--- config.mk ---
export PLATFORM = asap7
export DESIGN_NAME = stage_collision_scanner
export DESIGN_NICKNAME = d
export VERILOG_FILES = /design/src/rtl/stage_collision_scanner.sv
export SDC_FILE = /design/constraint.sdc
export NUM_CORES = 1
export LEC_CHECK = 0
export BUFFER_PORTS_ARGS = -buffer_cell BUFx2_ASAP7_75t_R
export CAP_MARGIN = 10
export CORE_MARGIN = 0.5
export CORE_UTILIZATION = 50
export CORNER = BC
export DETAILED_ROUTE_END_ITERATION = 10
export GPL_TIMING_DRIVEN = 0
export PLACE_DENSITY = 0.68
export SYNTH_ARGS = -nofsm -noshare
export SYNTH_HDL_FRONTEND = slang
export SYNTH_SLANG_ARGS = --single-unit
--- constraint.sdc ---
# times in ps, capacitances in fF
create_clock -name clock -period 2920 [get_ports clock]
set_clock_uncertainty 10 [all_clocks]
set_input_delay 438 -clock clock [delete_from_list [all_inputs] [get_ports clock]]
set_output_delay 438 -clock clock [all_outputs]
set_load 10 [all_outputs]
--- src/rtl/stage_collision_scanner.sv ---
// stage_collision_scanner
//   Sweeps a processor-loaded table of stage rectangles, one entry per clock,
//   against the player hitbox and publishes OR-accumulated contact flags in
//   the 5-bit `wall` format consumed by physics_coprocessor.
//
// Ports:
//   clock         master clock, all state updates on posedge
//   reset         asynchronous, active-high reset
//   position      {x[15:0], y[15:0]}, bottom-left corner of hitbox, y up
//   scan_start    single-cycle scan request (ignored unless idle)
//   drop_through  suppresses platform contact (bit 4) for the scan
//   wr_en         table write strobe
//   wr_addr       table entry index (out-of-range writes are dropped)
//   wr_data       {x0, x1, y0, y1}, inclusive bounds
//   wr_ctrl       {platform, enable}
//   wall          {platform_down, left, right, down, up}
//   wall_valid    one-cycle pulse when `wall` updates
//   busy          high while the table sweep is running
module stage_collision_scanner #(
    parameter int unsigned NUM_RECTS = 8,
    parameter int unsigned ADDR_W    = 3,
    parameter int unsigned PLAYER_W  = 16,
    parameter int unsigned PLAYER_H  = 24,
    parameter int unsigned MARGIN    = 2
) (
    input  logic              clock,
    input  logic              reset,
    input  logic [31:0]       position,
    input  logic              scan_start,
    input  logic              drop_through,
    input  logic              wr_en,
    input  logic [ADDR_W-1:0] wr_addr,
    input  logic [63:0]       wr_data,
    input  logic [1:0]        wr_ctrl,
    output logic [4:0]        wall,
    output logic              wall_valid,
    output logic              busy
);

    localparam int unsigned IDX_W = (NUM_RECTS > 1) ? $clog2(NUM_RECTS) : 1;
    localparam logic [IDX_W-1:0] LAST_IDX = IDX_W'(NUM_RECTS - 1);

    typedef enum logic [1:0] {IDLE, SCAN, PUBLISH} state_t;

    state_t            state;
    logic [IDX_W-1:0]  idx;
    logic [15:0]       px;
    logic [15:0]       py;
    logic              drop_l;
    logic [4:0]        acc;

    logic [63:0]       rect_tab [NUM_RECTS];
    logic              en_tab   [NUM_RECTS];
    logic              plat_tab [NUM_RECTS];

    // Compare against the full-width address so aliasing into the table
    // cannot happen when ADDR_W is wider than the index.
    logic [31:0]       wr_addr_ext;
    logic              wr_hit;

    assign wr_addr_ext = 32'(wr_addr);
    assign wr_hit      = wr_en && (wr_addr_ext < NUM_RECTS);

    always_ff @(posedge clock or posedge reset) begin
        if (reset) begin
            for (int unsigned i = 0; i < NUM_RECTS; i++) begin
                rect_tab[i] <= '0;
                en_tab[i]   <= 1'b0;
                plat_tab[i] <= 1'b0;
            end
        end else if (wr_hit) begin
            rect_tab[wr_addr[IDX_W-1:0]] <= wr_data;
            en_tab[wr_addr[IDX_W-1:0]]   <= wr_ctrl[0];
            plat_tab[wr_addr[IDX_W-1:0]] <= wr_ctrl[1];
        end
    end

    // Entry evaluation, 17-bit unsigned so edge sums never wrap. Lower
    // bounds are expressed as additions on the other side of the compare.
    logic [16:0] px17, py17, r17, t17, m17;
    logic [16:0] x0, x1, y0, y1;
    logic        entry_ok, ov_x, ov_y;
    logic        c_down, c_up, c_right, c_left;
    logic [4:0]  flags;

    always_comb begin
        px17 = {1'b0, px};
        py17 = {1'b0, py};
        r17  = px17 + 17'(PLAYER_W - 1);
        t17  = py17 + 17'(PLAYER_H - 1);
        m17  = 17'(MARGIN);
        x0   = {1'b0, rect_tab[idx][63:48]};
        x1   = {1'b0, rect_tab[idx][47:32]};
        y0   = {1'b0, rect_tab[idx][31:16]};
        y1   = {1'b0, rect_tab[idx][15:0]};

        entry_ok = en_tab[idx] && (x0 <= x1) && (y0 <= y1);
        ov_x     = (r17 >= x0) && (px17 <= x1);
        ov_y     = (t17 >= y0) && (py17 <= y1);
        c_down   = ov_x && (py17 >= y1) && (py17 <= y1 + m17);
        c_up     = ov_x && (t17 <= y0) && (t17 + m17 >= y0);
        c_right  = ov_y && (r17 <= x0) && (r17 + m17 >= x0);
        c_left   = ov_y && (px17 >= x1) && (px17 <= x1 + m17);

        flags = '0;
        if (entry_ok) begin
            if (plat_tab[idx])
                flags = {c_down && !drop_l, 4'b0000};
            else
                flags = {1'b0, c_left, c_right, c_down, c_up};
        end
    end

    always_ff @(posedge clock or posedge reset) begin
        if (reset) begin
            state      <= IDLE;
            idx        <= '0;
            px         <= '0;
            py         <= '0;
            drop_l     <= 1'b0;
            acc        <= '0;
            wall       <= '0;
            wall_valid <= 1'b0;
            busy       <= 1'b0;
        end else begin
            wall_valid <= 1'b0;
            case (state)
                IDLE: begin
                    if (scan_start) begin
                        px     <= position[31:16];
                        py     <= position[15:0];
                        drop_l <= drop_through;
                        acc    <= '0;
                        idx    <= '0;
                        busy   <= 1'b1;
                        state  <= SCAN;
                    end
                end
                SCAN: begin
                    acc <= acc | flags;
                    if (idx == LAST_IDX) begin
                        idx   <= '0;
                        busy  <= 1'b0;
                        state <= PUBLISH;
                    end else begin
                        idx <= idx + 1'b1;
                    end
                end
                PUBLISH: begin
                    wall       <= acc;
                    wall_valid <= 1'b1;
                    state      <= IDLE;
                end
                default: state <= IDLE;
            endcase
        end
    end

endmodule

* Word level (Yosys, flattened, before mapping)
Index checks and enable logic that the tools add are counted.
** Operators by class
- Add/subtract/negate cells :: 7
- $lt $le $gt $ge :: 18
- Eq/ne operators :: 5
- Muxes and demuxes :: 30
- Bitwise operators :: 3
- Reduce and logical (&&, ||, !) cells :: 22
** Operators with widths (count)
- bitwise mux 512 bit :: 1
- binary-select mux 64 bit (select 3 bit) :: 1
- demux 64 bit (select 3 bit) :: 1
- two-way mux 64 bit :: 3
- >= comparator 17 x 16 -> 1 bit :: 4
- less-or-equal comparator 16 bit :: 4
- adder 16 x 2 -> 17 bit (second input constant) :: 2
- adder 17 x 2 -> 17 bit (second input constant) :: 2
- less-or-equal comparator 16 x 17 -> 1 bit :: 2
- less-or-equal comparator 17 x 16 -> 1 bit :: 2
- >= comparator 16 bit :: 2
- adder 16 x 4 -> 17 bit (second input constant) :: 1
- adder 16 x 5 -> 17 bit (second input constant) :: 1
- bitwise mux 8 bit :: 2
- logical AND 1 bit :: 15
- two-way mux 5 bit :: 3
- one-hot mux 5 bit (2 select lines) :: 1
- >= comparator 4 bit (second input constant) :: 2
- two-way mux 1 bit :: 8
- inverter 3 -> 4 bit :: 2
- binary-select mux 1 bit (select 3 bit) :: 2
- two-way mux 3 bit :: 2
- one-hot mux 3 bit (2 select lines) :: 1
- AND reduction 2 bit :: 3
- other kinds (16) :: 18
** Word-level totals
- Bits in registers :: 578
- Input port bits :: 106

* Longest topological paths before layout
Gate-level depths: netlist of the first run.
- Depth in word-level cells :: 13
- Depth in mapped cells :: 16

* Worst setup path after synthesis of the first run
No wires, ideal clock.
- Path type :: input port to flip-flop
- Start point :: input port wr_addr[0]
- End point :: register rect_tab[80] (netlist bit)
- Setup time :: 14.7 ps
- Arrival time :: 570.8 ps
- Path slack :: 2324.5 ps
- Cell stages on the path :: 8
- Cell sequence :: INVx1 NAND2x1 OR3x1 BUFx2 BUFx2 BUFx2 NAND2x1 OA21x2
** Between the ends
- Cells in the longest elaborated chain, start to end :: 6
- Elaborated cells between the ends (all ways) :: 9
- Those cells by class :: order compare: 3; mux: 3; bitwise: 1; reduce/logical: 2
** RTL lines
- start, declared :: line 32 : input logic [ADDR_W-1:0] wr_addr,
- inverter 3 -> 4 bit (implied by the code) :: line 72 : rect_tab[wr_addr[IDX_W-1:0]] <= wr_data;
- >= comparator 4 bit (implied by the code) / < comparator 4 x 1 -> 1 bit (equally long branches) :: line 72
- logical AND 1 bit (implied by the code) :: line 72
- two-way mux 64 bit (implied by the code) :: line 72
- demux 64 bit (select 3 bit) :: line 72
- bitwise mux 512 bit :: line 72
- end signal, assigned by index :: line 72
- end, declared :: line 52 : logic [63:0] rect_tab [NUM_RECTS];
Several ways; a longest one is shown, not always the timed one.
A chain may end at the register's enable or synchronous reset.

* Worst setup path in the final report of the first run
- Start point :: register busy
- End point :: output port busy
** RTL lines
- start, declared :: line 37 : output logic busy
- start signal, assigned :: line 124 : busy <= 1'b0;
- start signal, assigned :: line 135 : busy <= 1'b1;
- start signal, assigned :: line 143 : busy <= 1'b0;
No word-level cell between the ends.

==> flow_summary.yaml, run 1 <==
clocking:
  htreeDepth: 1
  clock_latency_ps: 86
  cts_root_buffer: "BUFx8"
  cts_tree: "built"
  ctsLongestPathBuffers: 3
  cts_setup_buffers: 0
  cts.sinks: 578
  numCtsBuffers: 31
  cts-resized-gates: 0
  clk_pin_slew_worst_paths_ps: 14
  hold_buffers: 0
sta:
  finalSetupViolCount: 0
  tightestPinTransition_ps: 120.0
  worst_slack_ps: 2305
  min_period_ps: 615.2
  slew_viol_final: 0
  period_share_pct: 21.07
  relSlewSlack_pct: 62.50
  fmax_mhz: 1625
  tns_ps: 0
  hold_violations: 0
  rsz0062_at_grt: "no"
die:
  start_util_pct: 50.37
  die-area_um2: 1127
  fp-row-count: 120
  io_pins: 113
  die_h_um: 33.57
  die_w_um: 33.57
  core_um2: 1053
logic_synthesis:
  async_flop_share_pct: 100.0
  ys.flop_type: "DFFASRHQNx1"
  synth-seq-cells: 578
  synthCells: 3832
  synth_area_um2: 530.5
  avgSynthCellArea_um2: 0.1384
  ys_warn_count: 1
  synth_seq_area_share_pct: 41.30
  synth_cell_types: 49
power:
  seqPwrFrac_pct: 21.7
  switching_power_uw: 816.8
  comb_power_share_pct: 66.1
  switching_share_pct: 42.50
  vdd_ir_drop_max_v: 0.001516
  pwr_density_cell_nw_per_um2: 3259
  power_mw: 1.922
  p_clk_share_pct: 12.2
  p_int_mw: 1.105
  p_leak_nw: 320.0
flow_run:
  maxCapViolCount: 0
critical_path:
  path_max_fanout: 2
  slowest_delay_ps: 48
  crit_buf_inv: 2
  critical_path.startpoint_type: "flip-flop"
  crit_family: "flip-flops"
  cpMaxStageDelayCell: "DFFASRHQNx1"
  critPathKind: "reg -> out"
  crit_chain: "INVx1 > BUFx2"
  end_kind: "output pin"
  cp.arrival_ps: 167
  crit_required_ps: 2472
routing:
  ant_nets: 0
  via_per_inst: 8.341
  num_vias: 40790
  wl_m4_mm: 2.789
  drc: 0
  drtIter0Drc: 954
  wl_m2_mm: 5.514
  routed-wl-m3_mm: 7.789
  firstDrtPassIters: 5
  finalWirelength_mm: 16.43
  wl_per_cell_um: 3.360
layout:
  nNetsFinal: 4671
  fin_cells: 4890
  final_area_um2: 589.8
  areaGrowthSynthToFinish_pct: 11.17
  diodes: 0
  nFillCells: 5866
  drive_above_1_share_pct: 36.81
placed_design:
  dp_slack_ps: 2270
  gp_congestion: 0.6540
  hpwl_mm: 11.96
  place_area_um2: 576.3
  placed_cells: 4833
  io_buffers: 112
global_routing:
  grt.total_usage_pct: 17.16
  grt_pass1_wl_mm: 22.84
  grt_start_max_net_pins: 60
  first_global_vias: 34510
  globalRouteOverflowTotal: 0
outcome:
  outcome: "complete, no violations"
min_path:
  min_path_type: "reg -> reg"
==> sequential cells by signal (all words and copies together), names as in the netlist <==
register    cells
rect_tab      512
px             16
py             16
en_tab          8
plat_tab        8
acc             5
wall            5
idx             3
state           2
busy            1
drop_l          1
wall_valid      1
==> worst paths after layout <==
path | startpoint | end | slack (ps) | cells after the start
worst max-delay path | busy | busy | 2305 | 2
min in group asynchronous | reset | rect_tab[180] | 357 | 2
max in group asynchronous | reset | py[0] | 2314 | 6
worst min-delay path | busy | busy | 31 | 1
worst min register to register | busy | busy | 31 | 1
worst max register to register | idx[0] | acc[4] | 2402 | 14
==> per-stage QoR <==
stage	utilization (%)	hold WS [ps]
finish	56.00	30.93
floorplan	-	27.08
global route	56.00	30.69
global placement	54.38	29.80
detailed placement	54.71	29.86
CTS	56.00	30.00
==> metal layers <==
metal	vias up	part of all wire (%)	global-route usage [%]
M1	13920	-	-
M4	254	17	7.189
M2	23180	34	40.74
M5	10	2.0	2.311
M6	4	0.018	0
M7	-	0.049	0.06938
M3	3423	47	34.19
==> worst register-to-register path: stages (launching register included) <==
cell,delay [ps]
DFFASRHQNx1,69
INVx2,35
BUFx2,35
BUFx2,33
BUFx2,37
OA211x2,39
OR3x1,34
AND2x2,33
XNOR2x2,23
AND4x1,29
AND5x1,36
AOI221x1,22
AOI21x1,20
AND5x1,32
AO22x2,17
==> layout make-up <==
| cell class | instances | area [µm²] | share of cell area (%) |
|---|---|---|---|
| plain buffers | 274 | 20.98 | 3.557 |
| well taps | 301 | 8.777 | 1.488 |
| inverters | 303 | 13.30 | 2.254 |
| tie cells | 578 | 25.28 | 4.286 |
| repair buffers | 123 | 11.69 | 1.983 |
| flip-flops and latches | 578 | 219.1 | 37.15 |
| clock inverters | 10 | 1.137 | 0.1928 |
| clock buffers | 47 | 12.41 | 2.104 |
| multi-input cells | 2676 | 277.1 | 46.99 |
==> cell families (layout without fill, tap and decap cells) <==
kind of cell	count (synthesis)	in the layout	synth area share (%)
simple gates	1379	1379	23.47
compound gates	1152	1152	24.52
flops	578	578	41.30
buf+inv	577	757	6.455
xor+xnor	121	121	3.661
fa+ha+maj	24	24	0.5936
other cells	1	578	0.008244
==> synthesized netlist by cell type, types with 19 or more instances <==
cell type,number,share of area [%]
NAND2x1,878,14
OA21x2,602,12
DFFASRHQNx1,578,41
INVx1,302,2.5
OA211x2,277,6.1
BUFx2,247,3.4
OR3x1,166,2.7
AND2x2,108,1.8
XNOR2x2,99,3.0
AO21x1,79,1.3
AND3x1,42,0.69
AND4x1,34,0.65
NOR2x1,34,0.56
OR2x2,34,0.56
OR4x1,30,0.58
OA22x2,28,0.77
AOI21x1,24,0.53
MAJx2,24,0.59
NOR3x1,24,0.73
XOR2x2,21,0.63
AO32x1,19,0.42
OAI21x1,19,0.42
==> placed cells by master, fill, tap and decap left out, types with 30 or more instances in the layout <==
cell type,count
AND4x1,34
AND2x2,108
AO21x1,79
NAND2x1,878
BUFx2,362
NOR2x1,34
OR4x1,30
OA21x2,602
XNOR2x2,99
AND3x1,42
OA211x2,277
INVx1,301
TIEHIx1,578
DFFASRHQNx1,578
BUFx16f,39
OR2x2,34
OR3x1,166
==> power by group through the flow <==
stage	logic, mW	clock network (mW)	registers, mW
floorplan	1.06	0	0.435
CTS	1.25	0.233	0.417
finish	1.27	0.234	0.417
detailed placement	1.25	0	0.422
global route	1.30	0.242	0.420
global placement	1.24	0	0.449
Power figures use the tool's default switching activity.
==> run 2: changes to the inputs <==
- ABC_AREA: unset -> 1
- PLACE_DENSITY: 0.68 -> 0.71
- clock period: 2920 -> 490 ps (I/O delays scaled with it)
==> run 2 against run 1 <==
Net effect: the run now ends with max-slew violations unresolved; global-route usage about the same; clock-buffer cell count up 2; utilization about the same; clock power rose to 6.3 times the previous value; area after synthesis up 6.5%; die area up 6.3%; critical endpoint is now acc[4]; hold slack worse by 27 ps; sequential share of layout area down 2.3 points; sequential power rose to 5.6 times the previous value; non-clock buffer count up 6; largest power group unchanged.
==> flow_summary.yaml, run 2 <==
logic_synthesis:
  ys_warn_count: 1
  avgSynthCellArea_um2: 0.1330
  synth_area_um2: 564.8
  yosysTopAreaCell: "DFFASRHQNx1"
  synth_top_area_share_pct: 38.79
  synth-seq-cells: 578
  synth_common_cells: "686 x NAND2x1, 622 x NOR2x1, 578 x DFFASRHQNx1, 441 x OA21x2, 422 x INVx1"
  synth_most_common_cell: "NAND2x1"
  ys.flop_type: "DFFASRHQNx1"
  ys_top_cells_by_area: "DFFASRHQNx1 39%, NAND2x1 11%, NOR2x1 9.6%, OA21x2 8.0%, AO21x1 5.7%"
  async_flop_share_pct: 100.0
  synth_cell_types: 46
  synth_seq_area_share_pct: 38.79
  synthCells: 4248
global_routing:
  grt.total_usage_pct: 17.14
  globalRouteOverflowTotal: 0
  grtUsagem4_pct: 6.108
  top_usage_layer: "M2"
  grt_start_max_net_pins: 146
  grt_use_m2_pct: 39.43
  grt_pass1_wl_mm: 24.04
  first_global_vias: 36270
  m3_usage_pct: 35.46
die:
  core_um2: 1123
  io_pins: 113
  die-area_um2: 1198
  die_w_um: 34.61
  start_util_pct: 50.31
  die_h_um: 34.61
  fp-row-count: 124
critical_path:
  path_max_fanout: 10
  crit_required_ps: 544
  r2r.worst_path.cells: 18
  critPathKind: "reg -> reg"
  cp.arrival_ps: 527
  crit_cells: 18
  end_kind: "flip-flop"
  crit_family: "buffers and inverters"
  r2r_slack_ps: 17
  cpMaxStageDelayCell: "DFFASRHQNx1"
  critical_path.startpoint_type: "flip-flop"
  crit_chain: "BUFx6f > INVx2 > BUFx3 > BUFx6f > BUFx2 > AOI21x1 > NOR2x1 > NOR2x1 > NAND2x1 > OA21x2 > OAI21x1 > NAND3x1 > NOR2x1 > NAND2x1 > NAND2x1 > AOI21x1 > OAI21x1 > OAI21x1"
  crit_buf_inv: 5
  slowest_delay_ps: 43
clocking:
  htreeDepth: 2
  cts_root_buffer: "BUFx8"
  clock_latency_ps: 79
  numCtsBuffers: 34
  hold_buffers: 39
  clk_pin_slew_worst_paths_ps: 19
  cts_tree: "built"
  cts_setup_buffers: 0
  cts.sinks: 578
  cts-resized-gates: 0
  ctsLongestPathBuffers: 3
placed_design:
  hpwl_mm: 12.50
  place_area_um2: 609.5
  dp_slack_ps: 40.55
  gp_congestion: 0.6436
  io_buffers: 112
  placed_cells: 5253
routing:
  wl_per_cell_um: 3.207
  ant_nets: 0
  finalWirelength_mm: 17.18
  firstDrtPassIters: 4
  via_per_inst: 7.928
  num_vias: 42470
  drtIter0Drc: 931
  drc: 0
layout:
  largest_register_ffs: 512
  final_common_cell: "NAND2x1"
  nFillCells: 6127
  layout_common_cells: "686 x NAND2x1, 622 x NOR2x1, 578 x DFFASRHQNx1, 578 x TIEHIx1, 441 x OA21x2"
  multi_input_area_um2: 303.5
  drive_above_1_share_pct: 23.50
  areaGrowthSynthToFinish_pct: 11.24
  fin_cells: 5357
  nNetsFinal: 5127
  regMostFlops: "rect_tab"
  reg_top3: "rect_tab (512), px (16), py (16)"
  layout.area.seq_um2: 219.1
  diodes: 0
  final_area_um2: 628.3
power:
  switching_share_pct: 49.33
  p_int_mw: 6.105
  switching_power_mw: 5.943
  pwr_density_cell_nw_per_um2: 19170
  p_leak_nw: 320.7
  p_clk_share_pct: 12.2
  vdd_ir_drop_max_v: 0.006733
  comb_power_share_pct: 68.3
  seqPwrFrac_pct: 19.5
sta:
  slew_viol_final: 74
  tightestPinTransition_ps: 384.4
  finalSetupViolCount: 0
  rsz0062_at_grt: "no"
  period_share_pct: 96.56
  min_period_ps: 473.1
  holdWs_ps: 4.011
  hold_violations: 0
  relSlewSlack_pct: -20.13
  worst_slack_ps: 16.85
  fmax_mhz: 2114
  tns_ps: 0
min_path:
  min_path_type: "in -> reg"
  whs_path_depth: 2
outcome:
  failed_checks: "max-slew violations"
  outcome: "finished with violations"
flow_run:
  maxCapViolCount: 0
run 2: cell types whose count changed in the layout (fill, tap and decap cells not counted), moves of 44 or more:
cell	before	now
AND2x2	108	64
AO21x1	79	365
AOI21x1	24	211
BUFx2	362	312
INVx1	301	421
NAND2x1	878	686
NAND3x1	6	51
NOR2x1	34	622
OA211x2	277	1
OA21x2	602	441
OAI21x1	19	237
OR3x1	166	1
XNOR2x2	99	4
XOR2x2	21	106
run 2: final timing paths:
path | start | end
worst max-delay path | idx[2] | acc[4]
worst min-delay path | wr_data[49] | rect_tab[49]
worst max register to register | idx[2] | acc[4]
worst min register to register | acc[2] | wall[2]
max in group asynchronous | reset | py[8]
min in group asynchronous | reset | rect_tab[250]
run 2: worst reg2reg max path: stages (launching register included):
cell and delay [ps]:
DFFASRHQNx1 43, BUFx6f 18, INVx2 45, BUFx3 46
BUFx6f 37, BUFx2 49, AOI21x1 29, NOR2x1 17
NOR2x1 15, NAND2x1 24, OA21x2 23, OAI21x1 11
NAND3x1 19, NOR2x1 15, NAND2x1 11, NAND2x1 9
AOI21x1 11, OAI21x1 14, OAI21x1 13
run 2: power groups by stage:
| stage | clock network [mW] | registers [mW] | logic (mW) |
|---|---|---|---|
| after floorplan | 0 | 2.38 | 7.02 |
| after global placement | 0 | 2.42 | 8.06 |
| after detailed placement | 0 | 2.38 | 8.13 |
| after CTS | 1.47 | 2.35 | 8.15 |
| after global routing | 1.52 | 2.37 | 8.49 |
| final | 1.47 | 2.35 | 8.22 |
run 2: final cells by class:
cell class	count	share of cell area, %
multi-input cells	2991	48.30
flip-flops and latches	578	34.87
tie cells	578	4.024
plain buffers	243	3.629
inverters	435	3.109
repair buffers	160	2.207
clock buffers	49	2.072
well taps	311	1.443
clock inverters	12	0.3458
run 2: kinds of logic after synthesis:
| logic type | Yosys count | synth area share (%) |
|---|---|---|
| simple gates | 1551 | 25.74 |
| compound gates | 1309 | 24.36 |
| buf+inv | 678 | 7.471 |
| flops | 578 | 38.79 |
| xor+xnor | 111 | 3.155 |
| fa+ha+maj | 20 | 0.4647 |
| other cells | 1 | 0.007744 |
run 2: per-layer routing:
layer / part of all wire (%) / wire length (µm) / vias to the layer above
M1: - / - / 14570
M2: 32 / 5424 / 23890
M3: 49 / 8466 / 3640
M4: 17 / 2850 / 337
M5: 2.4 / 405 / 24
M6: 0.093 / 16 / 6
M7: 0.099 / 17 / -
run 2: stage by stage:
step           total power, mW  util [%]
2_1_floorplan            9.399         -
3_3_place_gp             10.48     54.09
3_5_place_dp             10.51     54.29
4_1_cts                  11.96     55.89
5_1_grt                  12.38     55.96
6_report                 12.05     55.96
